File: src/rtl/armleocpu_decode.sv
// armleocpu_decode: decode stage between fetch and execute.
// Registers the fetch bundle, classifies the opcode, extracts register
// indices and the sign-extended immediate, and flags illegal encodings.
// Optional statistics counters are built when ARMLEOCPU_DECODE_STATS_EN
// is defined.
module armleocpu_decode #(
    parameter logic [31:0] RESET_PC = 32'h0000_2000
) (
    input  logic        clk,
    input  logic        rst_n,
    input  logic [31:0] f2e_instr,
    input  logic [31:0] f2e_pc,
    input  logic        f2e_exc_start,
    input  logic [31:0] f2e_epc,
    input  logic [31:0] f2e_cause,
    input  logic [1:0]  f2e_exc_privilege,
    output logic        e2f_ready,
    input  logic        x2d_ready,
    input  logic        x2d_kill,
    output logic [4:0]  rf_rs1_addr,
    output logic [4:0]  rf_rs2_addr,
    output logic        d2e_valid,
    output logic [31:0] d2e_instr,
    output logic [31:0] d2e_pc,
    output logic [3:0]  d2e_opclass,
    output logic [4:0]  d2e_rd,
    output logic [4:0]  d2e_rs1,
    output logic [4:0]  d2e_rs2,
    output logic [31:0] d2e_imm,
    output logic        d2e_illegal,
    output logic        d2e_exc_start,
    output logic [31:0] d2e_epc,
    output logic [31:0] d2e_cause,
    output logic [1:0]  d2e_exc_privilege
`ifdef ARMLEOCPU_DECODE_STATS_EN
    ,
    output logic [31:0] stat_decoded,
    output logic [31:0] stat_bubbles,
    output logic [31:0] stat_illegal
`endif
);

    localparam logic [31:0] NOP_INSTR = 32'h0000_0013;

    localparam logic [6:0] OPC_LUI    = 7'b0110111;
    localparam logic [6:0] OPC_AUIPC  = 7'b0010111;
    localparam logic [6:0] OPC_JAL    = 7'b1101111;
    localparam logic [6:0] OPC_JALR   = 7'b1100111;
    localparam logic [6:0] OPC_BRANCH = 7'b1100011;
    localparam logic [6:0] OPC_LOAD   = 7'b0000011;
    localparam logic [6:0] OPC_STORE  = 7'b0100011;
    localparam logic [6:0] OPC_OPIMM  = 7'b0010011;
    localparam logic [6:0] OPC_OP     = 7'b0110011;
    localparam logic [6:0] OPC_FENCE  = 7'b0001111;
    localparam logic [6:0] OPC_SYSTEM = 7'b1110011;

    localparam logic [3:0] OC_BUBBLE  = 4'd0;
    localparam logic [3:0] OC_LUI     = 4'd1;
    localparam logic [3:0] OC_AUIPC   = 4'd2;
    localparam logic [3:0] OC_JAL     = 4'd3;
    localparam logic [3:0] OC_JALR    = 4'd4;
    localparam logic [3:0] OC_BRANCH  = 4'd5;
    localparam logic [3:0] OC_LOAD    = 4'd6;
    localparam logic [3:0] OC_STORE   = 4'd7;
    localparam logic [3:0] OC_OPIMM   = 4'd8;
    localparam logic [3:0] OC_OP      = 4'd9;
    localparam logic [3:0] OC_FENCE   = 4'd10;
    localparam logic [3:0] OC_SYSTEM  = 4'd11;
    localparam logic [3:0] OC_ILLEGAL = 4'd15;

    logic [6:0] opcode;
    logic [2:0] funct3;
    logic [6:0] funct7;

    logic signed [31:0] imm_i;
    logic signed [31:0] imm_s;
    logic signed [31:0] imm_b;
    logic signed [31:0] imm_u;
    logic signed [31:0] imm_j;

    logic [3:0]         dec_opclass;
    logic signed [31:0] dec_imm;
    logic               dec_bad;

    logic               valid_q,     valid_d;
    logic [31:0]        instr_q,     instr_d;
    logic [31:0]        pc_q,        pc_d;
    logic [3:0]         opclass_q,   opclass_d;
    logic [4:0]         rd_q,        rd_d;
    logic [4:0]         rs1_q,       rs1_d;
    logic [4:0]         rs2_q,       rs2_d;
    logic signed [31:0] imm_q,       imm_d;
    logic               illegal_q,   illegal_d;
    logic               exc_start_q, exc_start_d;
    logic [31:0]        epc_q,       epc_d;
    logic [31:0]        cause_q,     cause_d;
    logic [1:0]         priv_q,      priv_d;
    logic               pend_q,      pend_d;
    logic [31:0]        pend_epc_q,  pend_epc_d;
    logic [31:0]        pend_cause_q, pend_cause_d;
    logic [1:0]         pend_priv_q, pend_priv_d;

    assign opcode = f2e_instr[6:0];
    assign funct3 = f2e_instr[14:12];
    assign funct7 = f2e_instr[31:25];

    assign imm_i = $signed({{20{f2e_instr[31]}}, f2e_instr[31:20]});
    assign imm_s = $signed({{20{f2e_instr[31]}}, f2e_instr[31:25], f2e_instr[11:7]});
    assign imm_b = $signed({{19{f2e_instr[31]}}, f2e_instr[31], f2e_instr[7],
                            f2e_instr[30:25], f2e_instr[11:8], 1'b0});
    assign imm_u = $signed({f2e_instr[31:12], 12'h000});
    assign imm_j = $signed({{11{f2e_instr[31]}}, f2e_instr[31], f2e_instr[19:12],
                            f2e_instr[20], f2e_instr[30:21], 1'b0});

    // Fetch stalls exactly when execute stalls; regfile reads track the
    // instruction that will sit in the decode register next cycle.
    assign e2f_ready   = x2d_ready;
    assign rf_rs1_addr = x2d_ready ? f2e_instr[19:15] : instr_q[19:15];
    assign rf_rs2_addr = x2d_ready ? f2e_instr[24:20] : instr_q[24:20];

    // Classify the incoming instruction and select its immediate format.
    always_comb begin
        dec_opclass = OC_ILLEGAL;
        dec_imm     = '0;
        dec_bad     = 1'b0;
        case (opcode)
            OPC_LUI:    begin dec_opclass = OC_LUI;    dec_imm = imm_u; end
            OPC_AUIPC:  begin dec_opclass = OC_AUIPC;  dec_imm = imm_u; end
            OPC_JAL:    begin dec_opclass = OC_JAL;    dec_imm = imm_j; end
            OPC_JALR: begin
                dec_opclass = OC_JALR;
                dec_imm     = imm_i;
                dec_bad     = (funct3 != 3'd0);
            end
            OPC_BRANCH: begin
                dec_opclass = OC_BRANCH;
                dec_imm     = imm_b;
                dec_bad     = (funct3 == 3'd2) || (funct3 == 3'd3);
            end
            OPC_LOAD: begin
                dec_opclass = OC_LOAD;
                dec_imm     = imm_i;
                dec_bad     = (funct3 == 3'd3) || (funct3 == 3'd6) || (funct3 == 3'd7);
            end
            OPC_STORE: begin
                dec_opclass = OC_STORE;
                dec_imm     = imm_s;
                dec_bad     = (funct3 > 3'd2);
            end
            OPC_OPIMM: begin
                dec_opclass = OC_OPIMM;
                dec_imm     = imm_i;
                if (funct3 == 3'd1) begin
                    dec_bad = (funct7 != 7'h00);
                end else if (funct3 == 3'd5) begin
                    dec_bad = (funct7 != 7'h00) && (funct7 != 7'h20);
                end
            end
            OPC_OP: begin
                dec_opclass = OC_OP;
                if ((funct7 != 7'h00) && (funct7 != 7'h20) && (funct7 != 7'h01)) begin
                    dec_bad = 1'b1;
                end else if (funct7 == 7'h20) begin
                    dec_bad = (funct3 != 3'd0) && (funct3 != 3'd5);
                end
            end
            OPC_FENCE:  begin dec_opclass = OC_FENCE; end
            OPC_SYSTEM: begin dec_opclass = OC_SYSTEM; dec_imm = imm_i; end
            default:    begin dec_bad = 1'b1; end
        endcase
        if (dec_bad || (f2e_instr[1:0] != 2'b11) ||
            (f2e_instr == 32'h0000_0000) || (f2e_instr == 32'hffff_ffff)) begin
            dec_opclass = OC_ILLEGAL;
            dec_imm     = '0;
        end
    end

    // Next state of the decode register and the pending-exception slot.
    always_comb begin
        valid_d      = valid_q;
        instr_d      = instr_q;
        pc_d         = pc_q;
        opclass_d    = opclass_q;
        rd_d         = rd_q;
        rs1_d        = rs1_q;
        rs2_d        = rs2_q;
        imm_d        = imm_q;
        illegal_d    = illegal_q;
        exc_start_d  = 1'b0;
        epc_d        = epc_q;
        cause_d      = cause_q;
        priv_d       = priv_q;
        pend_d       = pend_q;
        pend_epc_d   = pend_epc_q;
        pend_cause_d = pend_cause_q;
        pend_priv_d  = pend_priv_q;
        if (x2d_ready) begin
            pc_d = f2e_pc;
            if (x2d_kill || (f2e_instr == NOP_INSTR)) begin
                valid_d   = 1'b0;
                instr_d   = NOP_INSTR;
                opclass_d = OC_BUBBLE;
                rd_d      = '0;
                rs1_d     = '0;
                rs2_d     = '0;
                imm_d     = '0;
                illegal_d = 1'b0;
            end else begin
                valid_d   = 1'b1;
                instr_d   = f2e_instr;
                opclass_d = dec_opclass;
                rd_d      = f2e_instr[11:7];
                rs1_d     = f2e_instr[19:15];
                rs2_d     = f2e_instr[24:20];
                imm_d     = dec_imm;
                illegal_d = (dec_opclass == OC_ILLEGAL);
            end
            // A fresh pulse takes priority over one parked during a stall.
            if (f2e_exc_start) begin
                exc_start_d = 1'b1;
                epc_d       = f2e_epc;
                cause_d     = f2e_cause;
                priv_d      = f2e_exc_privilege;
            end else if (pend_q) begin
                exc_start_d = 1'b1;
                epc_d       = pend_epc_q;
                cause_d     = pend_cause_q;
                priv_d      = pend_priv_q;
            end else begin
                epc_d       = f2e_epc;
                cause_d     = f2e_cause;
                priv_d      = f2e_exc_privilege;
            end
            pend_d = 1'b0;
        end else if (f2e_exc_start) begin
            pend_d       = 1'b1;
            pend_epc_d   = f2e_epc;
            pend_cause_d = f2e_cause;
            pend_priv_d  = f2e_exc_privilege;
        end
    end

    // Decode register state with asynchronous reset to a bubble at RESET_PC.
    always_ff @(posedge clk or negedge rst_n) begin
        if (!rst_n) begin
            valid_q      <= 1'b0;
            instr_q      <= NOP_INSTR;
            pc_q         <= RESET_PC;
            opclass_q    <= OC_BUBBLE;
            rd_q         <= '0;
            rs1_q        <= '0;
            rs2_q        <= '0;
            imm_q        <= '0;
            illegal_q    <= 1'b0;
            exc_start_q  <= 1'b0;
            epc_q        <= '0;
            cause_q      <= '0;
            priv_q       <= '0;
            pend_q       <= 1'b0;
            pend_epc_q   <= '0;
            pend_cause_q <= '0;
            pend_priv_q  <= '0;
        end else begin
            valid_q      <= valid_d;
            instr_q      <= instr_d;
            pc_q         <= pc_d;
            opclass_q    <= opclass_d;
            rd_q         <= rd_d;
            rs1_q        <= rs1_d;
            rs2_q        <= rs2_d;
            imm_q        <= imm_d;
            illegal_q    <= illegal_d;
            exc_start_q  <= exc_start_d;
            epc_q        <= epc_d;
            cause_q      <= cause_d;
            priv_q       <= priv_d;
            pend_q       <= pend_d;
            pend_epc_q   <= pend_epc_d;
            pend_cause_q <= pend_cause_d;
            pend_priv_q  <= pend_priv_d;
        end
    end

    assign d2e_valid         = valid_q;
    assign d2e_instr         = instr_q;
    assign d2e_pc            = pc_q;
    assign d2e_opclass       = opclass_q;
    assign d2e_rd            = rd_q;
    assign d2e_rs1           = rs1_q;
    assign d2e_rs2           = rs2_q;
    assign d2e_imm           = imm_q;
    assign d2e_illegal       = illegal_q;
    assign d2e_exc_start     = exc_start_q;
    assign d2e_epc           = epc_q;
    assign d2e_cause         = cause_q;
    assign d2e_exc_privilege = priv_q;

`ifdef ARMLEOCPU_DECODE_STATS_EN
    logic [31:0] stat_decoded_q;
    logic [31:0] stat_bubbles_q;
    logic [31:0] stat_illegal_q;

    // Count captured instructions, bubbles and illegal encodings.
    always_ff @(posedge clk or negedge rst_n) begin
        if (!rst_n) begin
            stat_decoded_q <= '0;
            stat_bubbles_q <= '0;
            stat_illegal_q <= '0;
        end else if (x2d_ready) begin
            if (valid_d) begin
                stat_decoded_q <= stat_decoded_q + 32'd1;
            end else begin
                stat_bubbles_q <= stat_bubbles_q + 32'd1;
            end
            if (illegal_d) begin
                stat_illegal_q <= stat_illegal_q + 32'd1;
            end
        end
    end

    assign stat_decoded = stat_decoded_q;
    assign stat_bubbles = stat_bubbles_q;
    assign stat_illegal = stat_illegal_q;
`endif

endmodule
File: config.mk
export PLATFORM = ihp-sg13g2
export DESIGN_NAME = armleocpu_decode
export DESIGN_NICKNAME = d
export VERILOG_FILES = /design/src/rtl/armleocpu_decode.sv
export SDC_FILE = /design/constraint.sdc
export NUM_CORES = 1
export LEC_CHECK = 0
export ABC_AREA = 1
export BUFFER_PORTS_ARGS = -buffer_cell sg13g2_buf_2
export CAP_MARGIN = 30
export CORE_MARGIN = 22
export CORE_UTILIZATION = 30
export CTS_BUF_LIST = sg13g2_buf_4 sg13g2_buf_8
export DETAILED_ROUTE_END_ITERATION = 8
export GPL_TIMING_DRIVEN = 0
export SLEW_MARGIN = 20
export SYNTH_ARGS = -nofsm -noshare
export SYNTH_HDL_FRONTEND = slang
export SYNTH_SLANG_ARGS = --single-unit
File: constraint.sdc
create_clock -name clk -period 1.38 [get_ports clk]
set_clock_uncertainty 0.1 [all_clocks]
set_input_delay 0.276 -clock clk [delete_from_list [all_inputs] [get_ports clk]]
set_output_delay 0.276 -clock clk [all_outputs]
set_load 0.05 [all_outputs]
==> impl_metrics.yaml <==
status:
  status: "finished with violations"
  violations: "negative setup slack"
final_layout:
  layout_commonest_cell: "buf_2"
  final_area_um2: 25300
  layout.nets: 1697
  layout_common_cells: "335 x buf_2, 236 x dfrbpq_1, 165 x buf_1"
  multi_input_area_um2: 6440
  area_growth_pct: 32.0
  stdcell_count: 1565
  area.sequential_um2: 11600
  diodes: 0
  fillCellCount: 3857
  drive_gt1_share_pct: 32.7
  fin_util_pct: 40.2
global_routing:
  grt_usage_pct: 8.15
  grt_first_pass_wirelength_mm: 80.8
  overflow: 0
  grt_max_degree: 9
  antenna_found_initial: 0
  first_global_vias: 10047
die:
  dieWidth_um: 297
  fp.dieH_um: 297
  start_util_pct: 30.4
  dieArea_um2: 88100
  n_tap_cell: 0
  core_um2: 63000
  rows: 66
  io_pins: 330
cts:
  cts_tree: "done"
  cts_max_level: 3
  clk_latency_ns: 0.28
  numCtsBuffers: 39
  root_buffer: "buf_8"
  cts_max_path_buffers: 3
  cts.sinks: 236
  path_clk_slew_ns: 0.04
logic_synthesis:
  netlist_instances: 1045
  yosysWarnings: 1
  synth_seq_area_share_pct: 60.3
  synthTopCellsByArea: "dfrbpq_1 60%, mux2_1 9.2%, nand2_1 7.5%"
  synth_top_area_share_pct: 60.3
  synth.largest_area_cell: "dfrbpq_1"
  ys_types: 23
  ys_ff_latch: 236
  synth_fp_nets: 1180
  syn_avg_cell_area_um2: 18.3
  syn-cell-area_um2: 19200
route:
  wl_mm: 56.4
  drtAntennaViolNets: 0
  vias: 9328
  first_iter_violations: 497
  wire_per_inst_um: 36.0
  drtPass1Iterations: 4
  viasPerCell: 5.96
  metal2_length_mm: 29.9
  wl_metal4_mm: 1.42
  drc: 0
  metal3_length_mm: 25.0
critical_path:
  cpPeakStageDelay_ns: 0.14
  crit_fanout: 8
  path_class: "primary input to flip-flop"
  cp.arrival_ns: 1.48
  critPathTopFamily: "simple AND/OR/NAND/NOR gates"
  cp_slowest_cell: "nand3_1"
  cp-end-kind: "flip-flop"
  worst-r2r-cell-count: 8
  worstSetupStartpointType: "primary input"
  required_ns: 1.44
  timing.rr.start: "pend_q$_DFFE_PN0P_"
  r2r_setup_slack_ns: 0.08
  worst_r2r_endpoint: "d2e_cause[29]$_DFFE_PN0P_"
  crit_path_cell_trace: "buf_2 -> inv_4 -> nand2_1 -> nor2_2 -> buf_2 -> buf_1 -> nand3_1 -> nand2_1 -> nand2_1 -> nand2_2 -> nor2_2 -> nand3_1 -> nor2b_2 -> buf_8 -> buf_16 -> nand2_2 -> nand2_2"
  critical_path_buf_inv_count: 6
timing:
  fmaxAchievable_mhz: 703
  fin_crit_sh_pct: 103
  holdWs_ns: 0.0505
  rsz0062_at_grt: "yes"
  setup_violations: 10
  tightest_slew_ns: 0.286
  fin_ws_ns: -0.0435
  relSlewSlack_pct: 88.6
  fin_crit_ns: 1.42
  drv_fanout: 0
  drv_slew: 0
  hold_violations: 0
power:
  p_leak_nw: 2530
  power_density_nw_per_um2: 659
  vdd_ir_drop_max_mv: 11.3
  p_total_mw: 16.7
place:
  gp_congestion: 0.570
  portBuffers: 325
  placed_cells: 1471
  dp.final_hpwl_mm: 45.1
  placed_area_um2: 22900
min_path:
  hold_start: "f2e_instr[0]"
  hold_class: "primary input to flip-flop"
  whs_path_depth: 2
  min_to: "d2e_instr[0]$_DFFE_PN1P_"
flow_run:
  maxCapViolations: 0
==> stage by stage <==
stage | setup TNS, ns | setup WS [ns]
finish | -0.221 | -0.0435
global route | -0.621 | -0.0701
CTS | -0.454 | -0.0674
detailed placement | -168.01 | -1.20
global placement | -567.17 | -2.34
floorplan | -0.559 | -0.0565
==> Yosys cell counts <==
cell type and count:
a21o_1 15, a21oi_1 81, a22oi_1 78, and2_1 2, buf_1 66, buf_2 6, buf_8 6, dfrbpq_1 236
inv_1 118, inv_2 4, mux2_1 97, nand2_1 199, nand2_2 13, nand2b_1 7, nand3_1 15, nand3b_1 2
nor2_1 31, nor2_2 6, nor2b_1 5, nor2b_2 2, nor3_1 9, nor3_2 4, o21ai_1 43
==> worst max-delay path by stage <==
stage / startpoint / to / slack [ns] / cells after the start
2_1_floorplan: f2e_instr[1] / d2e_imm[26]$_DFFE_PN0P_ / -0.06 / 12
3_3_place_gp: rst_n / d2e_pc[16]$_DFFE_PN0P_ / -2.34 / 1
4_1_cts: x2d_ready / rf_rs1_addr[1] / -0.07 / 12
3_5_place_dp: x2d_ready / rf_rs1_addr[1] / -1.20 / 12
5_1_grt: f2e_instr[3] / d2e_imm[29]$_DFFE_PN0P_ / -0.07 / 17
6_report: f2e_instr[3] / d2e_imm[29]$_DFFE_PN0P_ / -0.04 / 17
==> layer usage <==
layer   up-vias  global-route usage, %  part of all wire, %
Metal2     4457                   20.1                   53
Metal3      183                   13.2                   44
Metal5        -                      0                    0
Metal1     4688                      -                    -
Metal4        0                 0.0825                  2.5
==> report_power, final <==
| part | total [mW] | internal, mW | switching (mW) |
|---|---|---|---|
| Combinational | 2.54 | 0.920 | 1.62 |
| Clock | 3.98 | 2.20 | 1.78 |
| Sequential | 10.2 | 9.92 | 0.232 |
==> registers in the layout, summed over array words and instances, names as in the netlist <==
name               count
d2e_exc_start          1
pend_priv_q            2
d2e_instr             32
d2e_exc_privilege      2
d2e_pc                32
pend_q                 1
d2e_imm               32
d2e_opclass            4
pend_cause_q          32
pend_epc_q            32
d2e_epc               32
d2e_valid              1
d2e_cause             32
d2e_illegal            1
==> final cells by class <==
type / instances / share of cell area, %
Clock inverter: 3 / 0.0717
Timing Repair Buffer: 480 / 18.9
Buffer: 74 / 3.30
Clock buffer: 41 / 3.82
Multi-Input combinational cell: 609 / 25.4
Sequential cell: 236 / 45.7
Inverter: 122 / 2.80
==> cell families after synthesis <==
family	count (synthesis)	share of synthesized area (%)
DFF	236	60.3
buffers and inverters	200	7.02
AOI/OAI and AO/OA	217	11.3
and+or+nand+nor	295	12.2
muxes	97	9.18
==> what timing repair did <==
action	CTS	global route
hold buffers	1	0
resized for setup	127	51
hold endpoints to repair	1	0
pin swaps	15	24
setup buffers	43	16
setup endpoints to repair	187	119
(Power assumes the default switching activity.)
